===== src/rtl/sram_arb_pkg.sv =====
// Shared types and constants for the SRAM access arbiter.
// Latency: n/a (types, constants and a pure priority-select function only).
// Backpressure: n/a.
package sram_arb_pkg;

    typedef enum logic [1:0] {
        S_ARB_IDLE,
        S_ARB_GRANT,
        S_ARB_DRAIN
    } arb_state_type;

    localparam logic [1:0] REQ_VGA    = 2'd0;
    localparam logic [1:0] REQ_UART   = 2'd1;
    localparam logic [1:0] REQ_M1     = 2'd2;
    localparam logic [1:0] OWNER_NONE = 2'd3;

    // Fixed priority: lowest requester index wins.
    function automatic logic [1:0] pick_owner(input logic [2:0] r);
        logic [1:0] sel;
        sel = OWNER_NONE;
        if (r[0])      sel = REQ_VGA;
        else if (r[1]) sel = REQ_UART;
        else if (r[2]) sel = REQ_M1;
        return sel;
    endfunction

endpackage


===== src/rtl/sram_read_tag_pipe.sv =====
// Shift register carrying {valid, tag} alongside reads in flight to the SRAM.
// Latency: DEPTH cycles from push to tail.
// Backpressure: none; shifts every cycle, the SRAM cannot stall.
//
// Ports: Clock_50/Reset (async active-high), push_vld/push_tag (head),
//        tail_vld/tail_tag (entry pushed DEPTH cycles ago).
module sram_read_tag_pipe #(
    parameter int DEPTH = 3,
    parameter int WIDTH = 2
) (
    input  logic             Clock_50,
    input  logic             Reset,
    input  logic             push_vld,
    input  logic [WIDTH-1:0] push_tag,
    output logic             tail_vld,
    output logic [WIDTH-1:0] tail_tag
);

    logic             vld_sr [DEPTH];
    logic [WIDTH-1:0] tag_sr [DEPTH];

    always_ff @(posedge Clock_50 or posedge Reset) begin
        if (Reset) begin
            for (int i = 0; i < DEPTH; i++) begin
                vld_sr[i] <= 1'b0;
                tag_sr[i] <= '0;
            end
        end else begin
            vld_sr[0] <= push_vld;
            tag_sr[0] <= push_tag;
            for (int i = 1; i < DEPTH; i++) begin
                vld_sr[i] <= vld_sr[i-1];
                tag_sr[i] <= tag_sr[i-1];
            end
        end
    end

    assign tail_vld = vld_sr[DEPTH-1];
    assign tail_tag = tag_sr[DEPTH-1];

endmodule


===== src/rtl/sram_access_arbiter.sv =====
// Shares one SRAM_Controller port between VGA (0), UART (1) and M1 (2) with req/gnt.
// Latency: req->gnt 1 cycle from idle; owner access is muxed combinationally to SRAM.
// Backpressure: a requester waits with req high until gnt; ownership change drains reads.
//
// Ports: Clock_50, Reset (async active-high); req/gnt/owner handshake;
//        req_address/req_write_data/req_we_n packed per requester (index i at slice i);
//        SRAM_address/SRAM_write_data/SRAM_we_n/SRAM_read_data toward SRAM_Controller;
//        rd_data/rd_valid return read data tagged with the issuing requester.
// Optional macro ARB_STATS_EN adds grant_cycles (3 x 32-bit saturating GRANT counters).
module sram_access_arbiter
    import sram_arb_pkg::*;
#(
    parameter int READ_LATENCY = 3,
    parameter int VGA_PREEMPT  = 1,
    parameter int ADDR_W       = 18,
    parameter int DATA_W       = 16
) (
    input  logic                Clock_50,
    input  logic                Reset,
    input  logic [2:0]          req,
    output logic [2:0]          gnt,
    input  logic [3*ADDR_W-1:0] req_address,
    input  logic [3*DATA_W-1:0] req_write_data,
    input  logic [2:0]          req_we_n,
    output logic [ADDR_W-1:0]   SRAM_address,
    output logic [DATA_W-1:0]   SRAM_write_data,
    output logic                SRAM_we_n,
    input  logic [DATA_W-1:0]   SRAM_read_data,
    output logic [DATA_W-1:0]   rd_data,
    output logic [2:0]          rd_valid,
    output logic [1:0]          owner
`ifdef ARB_STATS_EN
    ,
    output logic [3*32-1:0]     grant_cycles
`endif
);

    localparam int CNT_W = (READ_LATENCY > 1) ? $clog2(READ_LATENCY) : 1;

    arb_state_type     state;
    logic [CNT_W-1:0]  drain_cnt;
    logic [ADDR_W-1:0] last_address;
    logic [1:0]        sel;
    logic              in_grant;
    logic              preempt;

    logic              own_req;
    logic              own_we_n;
    logic [ADDR_W-1:0] own_address;
    logic [DATA_W-1:0] own_wdata;

    logic              tail_vld;
    logic [1:0]        tail_tag;

    // Owner's request view; only meaningful while in GRANT.
    always_comb begin
        own_req     = 1'b0;
        own_we_n    = 1'b1;
        own_address = '0;
        own_wdata   = '0;
        case (owner)
            REQ_VGA: begin
                own_req     = req[0];
                own_we_n    = req_we_n[0];
                own_address = req_address[0 +: ADDR_W];
                own_wdata   = req_write_data[0 +: DATA_W];
            end
            REQ_UART: begin
                own_req     = req[1];
                own_we_n    = req_we_n[1];
                own_address = req_address[ADDR_W +: ADDR_W];
                own_wdata   = req_write_data[DATA_W +: DATA_W];
            end
            REQ_M1: begin
                own_req     = req[2];
                own_we_n    = req_we_n[2];
                own_address = req_address[2*ADDR_W +: ADDR_W];
                own_wdata   = req_write_data[2*DATA_W +: DATA_W];
            end
            default: ;
        endcase
    end

    assign sel      = pick_owner(req);
    assign in_grant = (state == S_ARB_GRANT);
    assign preempt  = (VGA_PREEMPT != 0) && req[REQ_VGA] && (owner != REQ_VGA);

    // Outside GRANT the port is parked: no writes, address frozen.
    assign SRAM_address    = in_grant ? own_address : last_address;
    assign SRAM_write_data = in_grant ? own_wdata   : '0;
    assign SRAM_we_n       = in_grant ? own_we_n    : 1'b1;
    assign rd_data         = SRAM_read_data;

    always_ff @(posedge Clock_50 or posedge Reset) begin
        if (Reset) begin
            state        <= S_ARB_IDLE;
            gnt          <= '0;
            owner        <= OWNER_NONE;
            drain_cnt    <= '0;
            last_address <= '0;
        end else begin
            case (state)
                S_ARB_IDLE: begin
                    if (|req) begin
                        gnt   <= 3'b001 << sel;
                        owner <= sel;
                        state <= S_ARB_GRANT;
                    end
                end
                S_ARB_GRANT: begin
                    last_address <= own_address;
                    // The access presented in this cycle is still issued; the
                    // grant disappears from the next cycle on.
                    if (!own_req || preempt) begin
                        gnt       <= '0;
                        owner     <= OWNER_NONE;
                        drain_cnt <= '0;
                        state     <= S_ARB_DRAIN;
                    end
                end
                S_ARB_DRAIN: begin
                    // Wait out the read latency so every in-flight read
                    // returns before anyone else can issue.
                    if (drain_cnt == CNT_W'(READ_LATENCY - 1)) begin
                        state <= S_ARB_IDLE;
                    end else begin
                        drain_cnt <= drain_cnt + 1'b1;
                    end
                end
                default: state <= S_ARB_IDLE;
            endcase
        end
    end

    sram_read_tag_pipe #(
        .DEPTH (READ_LATENCY),
        .WIDTH (2)
    ) u_tag_pipe (
        .Clock_50 (Clock_50),
        .Reset    (Reset),
        .push_vld (in_grant && own_we_n),
        .push_tag (owner),
        .tail_vld (tail_vld),
        .tail_tag (tail_tag)
    );

    always_comb begin
        rd_valid = '0;
        for (int i = 0; i < 3; i++) begin
            rd_valid[i] = tail_vld && (tail_tag == 2'(i));
        end
    end

`ifdef ARB_STATS_EN
    logic [31:0] stat_cnt [3];

    always_ff @(posedge Clock_50 or posedge Reset) begin
        if (Reset) begin
            for (int i = 0; i < 3; i++) stat_cnt[i] <= '0;
        end else if (in_grant) begin
            for (int i = 0; i < 3; i++) begin
                if (owner == 2'(i) && stat_cnt[i] != 32'hFFFF_FFFF) begin
                    stat_cnt[i] <= stat_cnt[i] + 32'd1;
                end
            end
        end
    end

    assign grant_cycles = {stat_cnt[2], stat_cnt[1], stat_cnt[0]};
`endif

endmodule

===== config.mk =====
export PLATFORM = ihp-sg13g2
export DESIGN_NAME = sram_access_arbiter
export DESIGN_NICKNAME = d
export VERILOG_FILES = /design/src/rtl/sram_arb_pkg.sv /design/src/rtl/sram_read_tag_pipe.sv /design/src/rtl/sram_access_arbiter.sv
export SDC_FILE = /design/constraint.sdc
export NUM_CORES = 1
export LEC_CHECK = 0
export ABC_CLOCK_PERIOD_IN_PS = 1200
export BUFFER_PORTS_ARGS = -buffer_cell sg13g2_buf_2
export CAP_MARGIN = 40
export CORE_AREA = 20 20 119 122
export CTS_CLUSTER_DIAMETER = 40
export DETAILED_ROUTE_END_ITERATION = 10
export DIE_AREA = 0 0 139 142
export HOLD_SLACK_MARGIN = 0.02
export PLACE_DENSITY = 0.82
export SLEW_MARGIN = 30
export SYNTH_ARGS = -nofsm -noshare
export SYNTH_HDL_FRONTEND = slang
export SYNTH_SLANG_ARGS = --single-unit

===== constraint.sdc =====
create_clock -name Clock_50 -period 1.2 [get_ports Clock_50]
set_input_delay 0 -clock Clock_50 [delete_from_list [all_inputs] [get_ports Clock_50]]
set_output_delay 0 -clock Clock_50 [all_outputs]
set_load 0.01 [all_outputs]

==> impl_metrics.env, run 1 <==
export IMPL_synth_top_area_share_pct=42.1
export IMPL_yosys_warnings=1
export IMPL_drt_iter0_drc=147
export IMPL_area_delta_synth_final_pct=44.2
export IMPL_place_hpwl_um=10200
export IMPL_first_global_vias=2579
export IMPL_slew_viol_final=0
export IMPL_wirelength_um=12800
export IMPL_fillCellCount=487
export IMPL_rows=26
export IMPL_synth_largest_area_cell="dfrbpq_1"
export IMPL_path_class="flop to output pin"
export IMPL_setup_viol=0
export IMPL_ios=185
export IMPL_fin_area_um2=6040
export IMPL_core_um2=9670
export IMPL_path_cells="nor2b_2 > buf_8 > buf_1 > a22oi_1 > o21ai_1 > buf_2"
export IMPL_outcome="completed"
export IMPL_ys_ff_latch=36
export IMPL_cts_tree="done"
export IMPL_drive_above_1_share_pct=42.0
export IMPL_hold_viol_final=0
export IMPL_skew_ns=0.00632
export IMPL_synth_top_cells_by_area="dfrbpq_1 42%, mux2_1 16%, a22oi_1 9.6%"
export IMPL_synthCells=259
export IMPL_max_freq_ghz=0.894
export IMPL_cellPowerDensity_nw_per_um2=1020
export IMPL_grtUsageTotal_pct=8.56
export IMPL_syn_nets=385
export IMPL_setup_tns_final_ns=0
export IMPL_wl_per_cell_um=28.5
export IMPL_cts_sinks=36
export IMPL_syn_avg_cell_area_um2=16.2
export IMPL_place_port_buffers=152
export IMPL_avgViaCountPerCell=5.62
export IMPL_maxCapViolCount=0
export IMPL_crit_arrival_ns=1.12
export IMPL_leakage_uw=0.277
export IMPL_htreeDepth=3
export IMPL_place_area_um2=5500
export IMPL_antenna_cells=0
export IMPL_ir_worst_vdd_mv=8.97
export IMPL_fin_cells=448
export IMPL_cts_buffers=9
export IMPL_start_util_pct=43.3
export IMPL_yosysMostFrequentCell="a22oi_1"
export IMPL_grt_pass1_wl_um=18400
export IMPL_regArea_um2=1770
export IMPL_synthFlopType="dfrbpq_1"
export IMPL_die_h_um=142
export IMPL_cpMaxStageDelayCell="dfrbpq_2"
export IMPL_synthTopCellsByCount="37 x a22oi_1, 36 x dfrbpq_1, 36 x mux2_1, 33 x o21ai_1, 22 x nor2_1"
export IMPL_cts_buffer_depth=2
export IMPL_clk_insertion_delay_late_ns=0.22
export IMPL_hold_class="input pin to flop"
export IMPL_drc=0
export IMPL_die_w_um=139
export IMPL_ys_seq_area_share_pct=42.1
export IMPL_antenna_found_initial=0
export IMPL_num_vias=2517
export IMPL_fin_crit_ns=1.12
export IMPL_crit_fanout=7
export IMPL_cts_clk_slew_worst_paths_ns=0.04
export IMPL_cts_root_buf="buf_4"
export IMPL_drv_fanout=0
export IMPL_grt_ovfl_total=0
export IMPL_max_slew_worst_pin_slew_ns=0.273
export IMPL_hold_slack_ns=0.0284
export IMPL_final_net_count=572
export IMPL_required_ns=1.20
export IMPL_synth_cell_area_um2=4190
export IMPL_multiInputGateArea_um2=1950
export IMPL_rsz0062_at_grt="true"
export IMPL_drtAntennaViolNets=0
export IMPL_dr_pass1_iters=4
export IMPL_period_share_pct=93.2
export IMPL_taps=0
export IMPL_crit_path_end_kind="output pin"
export IMPL_ys_types=25
export IMPL_startpoint_type="flop"
export IMPL_place_inst=415
export IMPL_die_area_um2=19700
export IMPL_routabilityCongestion=0.620
export IMPL_cpPeakStageDelay_ns=0.22
export IMPL_relSlewSlack_pct=89.1
export IMPL_grt_max_degree=9
cells in the final DEF, fill, tap and decap left out:
master         instances
nor3_1                 5
a21oi_1                4
buf_1                 19
nand3_1                1
nor2b_2                1
a21oi_2                1
nand2b_2               1
o21ai_1               33
mux2_1                36
buf_2                165
buf_8                  4
or3_1                  1
nand4_1                1
dfrbpq_1              34
a21o_1                 1
inv_1                 15
or2_1                  2
nand2b_1               6
nand3b_1               2
buf_4                 14
dfrbpq_2               2
a22oi_1               37
dlygate4sd3_1         19
nor2_1                22
nand2_1               20
and3_1                 2
timing repair:
item                                   CTS  global route
setup endpoints to repair               23            30
hold buffers                            19             0
endpoints found under the hold margin   19             0
pin swaps                                0             3
gates resized for setup                  5            15
setup buffers                            0             1
state kept, by name (all words and copies together) (netlist names):
| register | count |
|---|---|
| drain_cnt | 2 |
| gnt | 3 |
| last_address | 18 |
| owner | 2 |
| state | 2 |
| u_tag_pipe.tag_sr | 4 |
| u_tag_pipe.tail_tag | 2 |
| u_tag_pipe.tail_vld | 1 |
| u_tag_pipe.vld_sr | 2 |
worst paths after layout:
check | end | startpoint | cells past startpoint | slack, ns
setup / recovery | SRAM_address[7] | owner[0] | 6 | 0.08
hold / removal | last_address[16] | req_address[52] | 3 | 0.03
setup reg to reg | gnt[1] | owner[1] | 5 | 0.15
hold reg to reg | u_tag_pipe.tail_vld | u_tag_pipe.vld_sr[1] | 0 | 0.19
max in group asynchronous | drain_cnt[1] | Reset | 4 | 0.76
min in group asynchronous | u_tag_pipe.tail_tag[1] | Reset | 2 | 0.12
where the power goes:
group	total [uW]	switching [uW]	internal, uW
registers	2530	159	2370
clock network	561	277	285
logic	3060	1540	1520
total	6150	1980	4170
per-stage QoR:
step	total power, uW	setup slack, ns	util (%)
global route	6510	-0.0241	62.5
finish	6150	0.0813	62.5
detailed placement	5430	0.165	56.9
floorplan	4520	0.304	-
global placement	5340	0.212	56.9
CTS	6060	0.0187	61.8
critical path, delay by kind of cell, from the launching register on:
kind                   cells  cell delay (ns)
AND/OR/NAND/NOR            1             0.13
AO/OA/AOI/OAI              2             0.23
buffers and inverters      3             0.31
flip-flops                 1             0.22
layer usage:
layer	wire [um]	up-vias	track usage [%]
Metal1	-	1310	-
Metal2	6960	1126	22.9
Metal3	5320	81	12.8
Metal4	477	0	0
Metal5	0	-	0
kinds of logic after synthesis:
logic type	share of synthesized area, %
flops	42.1
compound gates	18.2
mux	15.6
buf+inv	11.4
simple gates	12.6
area by class of cell:
class | instances | share of cell area, %
clock buffer | 9 | 2.16
clock inverter | 4 | 0.360
timing repair buffer | 212 | 34.9
multi-input combinational | 176 | 32.3
sequential | 36 | 29.2
inverter | 11 | 0.991
(Power assumes the default switching activity.)
==> inputs of run 2 (changes only) <==
--- a/config.mk
+++ b/config.mk
@@ -6,14 +6,14 @@
 export NUM_CORES = 1
 export LEC_CHECK = 0
 export ABC_CLOCK_PERIOD_IN_PS = 1200
-export BUFFER_PORTS_ARGS = -buffer_cell sg13g2_buf_2
 export CAP_MARGIN = 40
-export CORE_AREA = 20 20 119 122
+export CORE_AREA = 20 20 105 108
 export CTS_CLUSTER_DIAMETER = 40
 export DETAILED_ROUTE_END_ITERATION = 10
-export DIE_AREA = 0 0 139 142
+export DIE_AREA = 0 0 125 128
+export DONT_BUFFER_PORTS = 1
 export HOLD_SLACK_MARGIN = 0.02
-export PLACE_DENSITY = 0.82
+export PLACE_DENSITY = 0.77
 export SLEW_MARGIN = 30
 export SYNTH_ARGS = -nofsm -noshare
 export SYNTH_HDL_FRONTEND = slang
==> run 2 against run 1 <==
Wire length fell by 7.1%. Flip-flop and latch count did not move. Worst hold slack improved by 0.028 ns. Register-to-register slack got worse by 0.07 ns. Critical path depth rose by 1. Via count fell by 10%. Largest cell class is now multi-input combinational cells. Global-route usage rose by 1.1 points. Highest routed layer unchanged. First-iteration DRC count rose by 11%.
==> impl_metrics.env, run 2 (same netlist as run 1, synthesis figures left out) <==
export IMPL_max_slew_worst_pin_slew_ns=0.229
export IMPL_routabilityCongestion=0.668
export IMPL_grt_max_degree=9
export IMPL_maxCapViolCount=0
export IMPL_drc=0
export IMPL_rsz0062_at_grt="true"
export IMPL_cpPeakStageDelay_ns=0.23
export IMPL_hold_viol_final=0
export IMPL_outcome="completed"
export IMPL_drtAntennaViolNets=0
export IMPL_path_class="flop to output pin"
export IMPL_crit_fanout=5
export IMPL_p_total_uw=5990
export IMPL_wl_per_cell_um=34.0
export IMPL_required_ns=1.20
export IMPL_drt_iter0_drc=163
export IMPL_cts_buffer_depth=2
export IMPL_taps=0
export IMPL_grt_ovfl_total=0
export IMPL_slew_viol_final=0
export IMPL_clk_insertion_delay_late_ns=0.22
export IMPL_period_share_pct=97.9
export IMPL_wl_metal2_um=5540
export IMPL_die_w_um=125
export IMPL_first_global_vias=2195
export IMPL_ir_worst_vdd_mv=17.2
export IMPL_crit_top_cell="buf_1"
export IMPL_fin_crit_ns=1.17
export IMPL_die_h_um=128
export IMPL_wl_metal4_um=606
export IMPL_startpoint_type="flop"
export IMPL_core_um2=7030
export IMPL_cts_root_buf="buf_4"
export IMPL_grt_pass1_wl_um=16500
export IMPL_cts_buffers=9
export IMPL_antenna_cells=0
export IMPL_dr_pass1_iters=4
export IMPL_final_cell_mix="51 x buf_1, 40 x dlygate4sd3_1, 37 x a22oi_1"
export IMPL_cellPowerDensity_nw_per_um2=1140
export IMPL_grtUsageTotal_pct=9.61
export IMPL_final_net_count=473
export IMPL_rows=22
export IMPL_wirelength_um=11900
export IMPL_top_regs="last_address: 18 flops, u_tag_pipe.tag_sr: 4 flops, gnt: 3 flops"
export IMPL_setup_viol=0
export IMPL_crit_path_end_kind="output pin"
export IMPL_skew_ns=0.00610
export IMPL_fin_util_pct=74.9
export IMPL_fillCellCount=294
export IMPL_fin_ws_ns=0.0251
export IMPL_max_freq_ghz=0.851
export IMPL_post_place_ws_ns=0.108
export IMPL_antenna_found_initial=0
export IMPL_area_delta_synth_final_pct=25.6
export IMPL_num_vias=2261
export IMPL_cpMaxStageDelayCell="dfrbpq_2"
export IMPL_avgViaCountPerCell=6.48
export IMPL_routed_wl_metal3_um=5710
export IMPL_leakage_uw=0.153
export IMPL_largest_reg_flops=18
export IMPL_layout_commonest_cell="buf_1"
export IMPL_ios=185
export IMPL_drive_above_1_share_pct=12.6
export IMPL_place_hpwl_um=8320
export IMPL_htreeDepth=3
export IMPL_cts_sinks=36
export IMPL_cts_clk_slew_worst_paths_ns=0.04
export IMPL_place_port_buffers=0
export IMPL_die_area_um2=16000
export IMPL_hold_class="input pin to flop"
export IMPL_start_util_pct=59.7
export IMPL_drv_fanout=0
export IMPL_cts_tree="done"
export IMPL_crit_arrival_ns=1.17
export IMPL_top_register="last_address"
export IMPL_path_cells="nor2b_2 > buf_2 > buf_1 > buf_1 > a22oi_1 > o21ai_1 > buf_1"
export IMPL_relSlewSlack_pct=90.9
run 2: area by class of cell:
cell class,instances,area (um^2),share of cell area [%]
clock buffers,9,131,2.48
clock inverters,4,21.8,0.414
inverters,11,59.9,1.14
multi-input cells,176,1980,37.6
flip-flops and latches,36,1770,33.6
repair buffers,113,1300,24.8
run 2: path summary, 6_finish.rpt:
| path | from | end | cells past startpoint | slack [ns] |
|---|---|---|---|---|
| max | owner[0] | SRAM_address[2] | 7 | 0.03 |
| min | req[1] | owner[1] | 4 | 0.06 |
| max reg2reg | owner[0] | owner[1] | 7 | 0.08 |
| min reg2reg | u_tag_pipe.tag_sr[4] | u_tag_pipe.tag_sr[2] | 0 | 0.19 |
| max in group asynchronous | Reset | state[1] | 3 | 0.49 |
| min in group asynchronous | Reset | u_tag_pipe.vld_sr[1] | 2 | 0.41 |
run 2: critical path: cells and delay by family, from the launching register on:
family,cells,cell delay [ns]
DFF,1,0.23
and+or+nand+nor,1,0.13
buffers and inverters,4,0.39
AOI/OAI and AO/OA,2,0.21
run 2: stage by stage:
step                      std cells  area (um^2)  hold slack (ns)  setup TNS (ns)
after floorplan                 259         4190           0.0669               0
after global placement          280         4200        0.0000401               0
after detailed placement        280         4200        0.0000401               0
after CTS                       333         5040           0.0246               0
after global routing            349         5260           0.0580          -0.163
final                           349         5260           0.0562               0
run 2: metal layers:
layer	track usage, %	up-vias	share of wire, %
Metal3	16.0	115	48
Metal5	0	-	0
Metal4	0.574	0	5.1
Metal2	22.9	1039	47
Metal1	-	1107	-
run 2: what timing repair did:
item                                   CTS  global route
endpoints found under the hold margin   43             0
setup buffers                            0            16
setup endpoints to repair               26            28
gates resized for setup                 12            25
hold buffers                            40             0
pin swaps                                0             5
run 2: power breakdown:
group          total (uW)  internal, uW  switching (uW)
combinational        2890          1360            1530
sequential           2530          2370             160
clock                 564           285             279
total                5990          4020            1970
==> inputs of run 3 (changes only) <==
--- a/config.mk
+++ b/config.mk
@@ -13,7 +13,7 @@
 export DIE_AREA = 0 0 125 128
 export DONT_BUFFER_PORTS = 1
 export HOLD_SLACK_MARGIN = 0.02
-export PLACE_DENSITY = 0.77
+export PLACE_DENSITY = 0.89
 export SLEW_MARGIN = 30
 export SYNTH_ARGS = -nofsm -noshare
 export SYNTH_HDL_FRONTEND = slang
==> run 3 against run 2 <==
Sequential power about the same. Worst hold slack worse by 0.0081 ns. Die area unchanged. Utilization down 0.46 points. Cell area down 0.62%. Highest routed layer unchanged.
==> impl_metrics.env, run 3 (same netlist as run 1, synthesis figures left out) <==
export IMPL_reg2reg_to="gnt[1]"
export IMPL_path_cells="buf_8 > buf_8 > buf_1 > mux2_1 > a22oi_1 > nor2_1"
export IMPL_core_um2=7030
export IMPL_cpPeakStageDelay_ns=0.23
export IMPL_wirelength_um=12100
export IMPL_place_inst=282
export IMPL_leakage_uw=0.160
export IMPL_reg2reg_from="state[1]"
export IMPL_final_net_count=467
export IMPL_r2r_cells=6
export IMPL_hold_class="input pin to async pin"
export IMPL_cellPowerDensity_nw_per_um2=1150
export IMPL_required_ns=1.20
export IMPL_die_w_um=125
export IMPL_top_register="last_address"
export IMPL_ios=185
export IMPL_fin_cells=343
export IMPL_crit_arrival_ns=1.13
export IMPL_drive_above_1_share_pct=12.8
export IMPL_dr_pass1_iters=4
export IMPL_avgViaCountPerCell=6.59
export IMPL_largest_reg_flops=18
export IMPL_setup_viol=0
export IMPL_cts_clk_slew_worst_paths_ns=0.04
export IMPL_setup_tns_final_ns=0
export IMPL_startpoint_type="flop"
export IMPL_cpMaxStageDelayCell="dfrbpq_2"
export IMPL_layout_commonest_cell="buf_1"
export IMPL_fin_util_pct=74.5
export IMPL_outcome="completed"
export IMPL_start_util_pct=59.7
export IMPL_top_layer_used="Metal4"
export IMPL_routed_wl_metal3_um=5770
export IMPL_reg2reg_slack_ns=0.09
export IMPL_clk_insertion_delay_late_ns=0.22
export IMPL_period_share_pct=94.2
export IMPL_area_delta_synth_final_pct=24.8
export IMPL_drt_iter0_drc=109
export IMPL_wl_metal4_um=870
export IMPL_wl_metal2_um=5510
export IMPL_drc=0
export IMPL_drtAntennaViolNets=0
export IMPL_cts_root_buf="buf_4"
export IMPL_max_freq_ghz=0.885
export IMPL_fin_crit_ns=1.13
export IMPL_hold_slack_ns=0.0481
export IMPL_fin_area_um2=5230
export IMPL_place_hpwl_um=8920
export IMPL_grt_max_degree=9
export IMPL_antenna_cells=0
export IMPL_drv_fanout=0
export IMPL_final_cell_mix="47 x buf_1, 39 x dlygate4sd3_1, 37 x a22oi_1"
export IMPL_crit_fanout=8
export IMPL_grtUsageTotal_pct=9.89
export IMPL_relSlewSlack_pct=88.7
export IMPL_max_slew_worst_pin_slew_ns=0.284
export IMPL_crit_top_cell="buf_8"
export IMPL_ir_worst_vdd_mv=8.88
export IMPL_cts_buffer_depth=2
export IMPL_num_vias=2260
export IMPL_cts_buffers=9
export IMPL_grt_pass1_wl_um=17000
export IMPL_antenna_found_initial=0
export IMPL_rows=22
export IMPL_fillCellCount=279
export IMPL_path_class="flop to output pin"
export IMPL_slew_viol_final=0
export IMPL_place_port_buffers=0
export IMPL_top_regs="last_address: 18 flops, u_tag_pipe.tag_sr: 4 flops, gnt: 3 flops"
export IMPL_place_area_um2=4260
export IMPL_maxCapViolCount=0
export IMPL_taps=0
export IMPL_cts_tree="done"
export IMPL_first_global_vias=2192
export IMPL_die_area_um2=16000
export IMPL_crit_path_end_kind="output pin"
export IMPL_wl_per_cell_um=35.4
export IMPL_grt_ovfl_total=0
export IMPL_cts_sinks=36
export IMPL_routabilityCongestion=0.697
export IMPL_skew_ns=0.00691
export IMPL_hold_viol_final=0
export IMPL_htreeDepth=3
export IMPL_die_h_um=128
## run 3: changes by cell type in the layout (fill, tap and decap cells not counted)
cell | previous run | this run
buf_8 | 4 | 6
buf_2 | 14 | 13
buf_4 | 13 | 11
dlygate4sd3_1 | 40 | 39
nor2_2 | 7 | 8
nor2_1 | 15 | 14
buf_1 | 51 | 47
## run 3: through the flow
step           total power (uW)  setup WS (ns)
6_report                   6030         0.0699
5_1_grt                    6340       -0.00957
4_1_cts                    5750        -0.0120
3_5_place_dp               5040          0.114
3_3_place_gp               4950          0.185
2_1_floorplan              4520          0.304
## run 3: how the worst max path moves through the flow
stage          startpoint  cells past startpoint                 end  slack [ns]
3_3_place_gp     owner[0]                      5     last_address[9]        0.19
3_5_place_dp     owner[0]                      5     last_address[9]        0.11
4_1_cts          owner[0]                      6     SRAM_address[5]       -0.01
2_1_floorplan    owner[0]                      5    last_address[14]        0.30
5_1_grt          owner[0]                      6    SRAM_address[13]       -0.01
6_report         owner[0]                      6  SRAM_write_data[2]        0.07
## run 3: layer usage
metal,vias up,GRT usage [%]
Metal5,-,0
Metal4,0,0.665
Metal3,120,15.9
Metal2,1038,24.2
Metal1,1102,-
## run 3: cell type report
type	count	area (um^2)	share of cell area, %
multi-input cells	176	1980	37.9
flip-flops and latches	36	1770	33.8
repair buffers	107	1270	24.2
clock buffers	9	131	2.50
inverters	11	59.9	1.14
clock inverters	4	21.8	0.416
## run 3: power by group
part	total (uW)	internal [uW]	switching, uW
sequential	2540	2370	171
clock	560	285	275
combinational	2920	1370	1550
## run 3: what timing repair did
item | in CTS | in global routing
endpoints found under the setup margin | 29 | 35
endpoints found under the hold margin | 42 | 0
gates resized for setup | 9 | 24
pin swaps | 0 | 8
setup buffers | 0 | 9
hold buffers | 39 | 0
## run 3: worst max-delay path: cells and delay by family (launching register included)
kind	cells	cell delay, ns
AO/OA/AOI/OAI	1	0.11
buffers and inverters	3	0.28
flip-flops	1	0.23
multiplexers	1	0.19
AND/OR/NAND/NOR	1	0.10
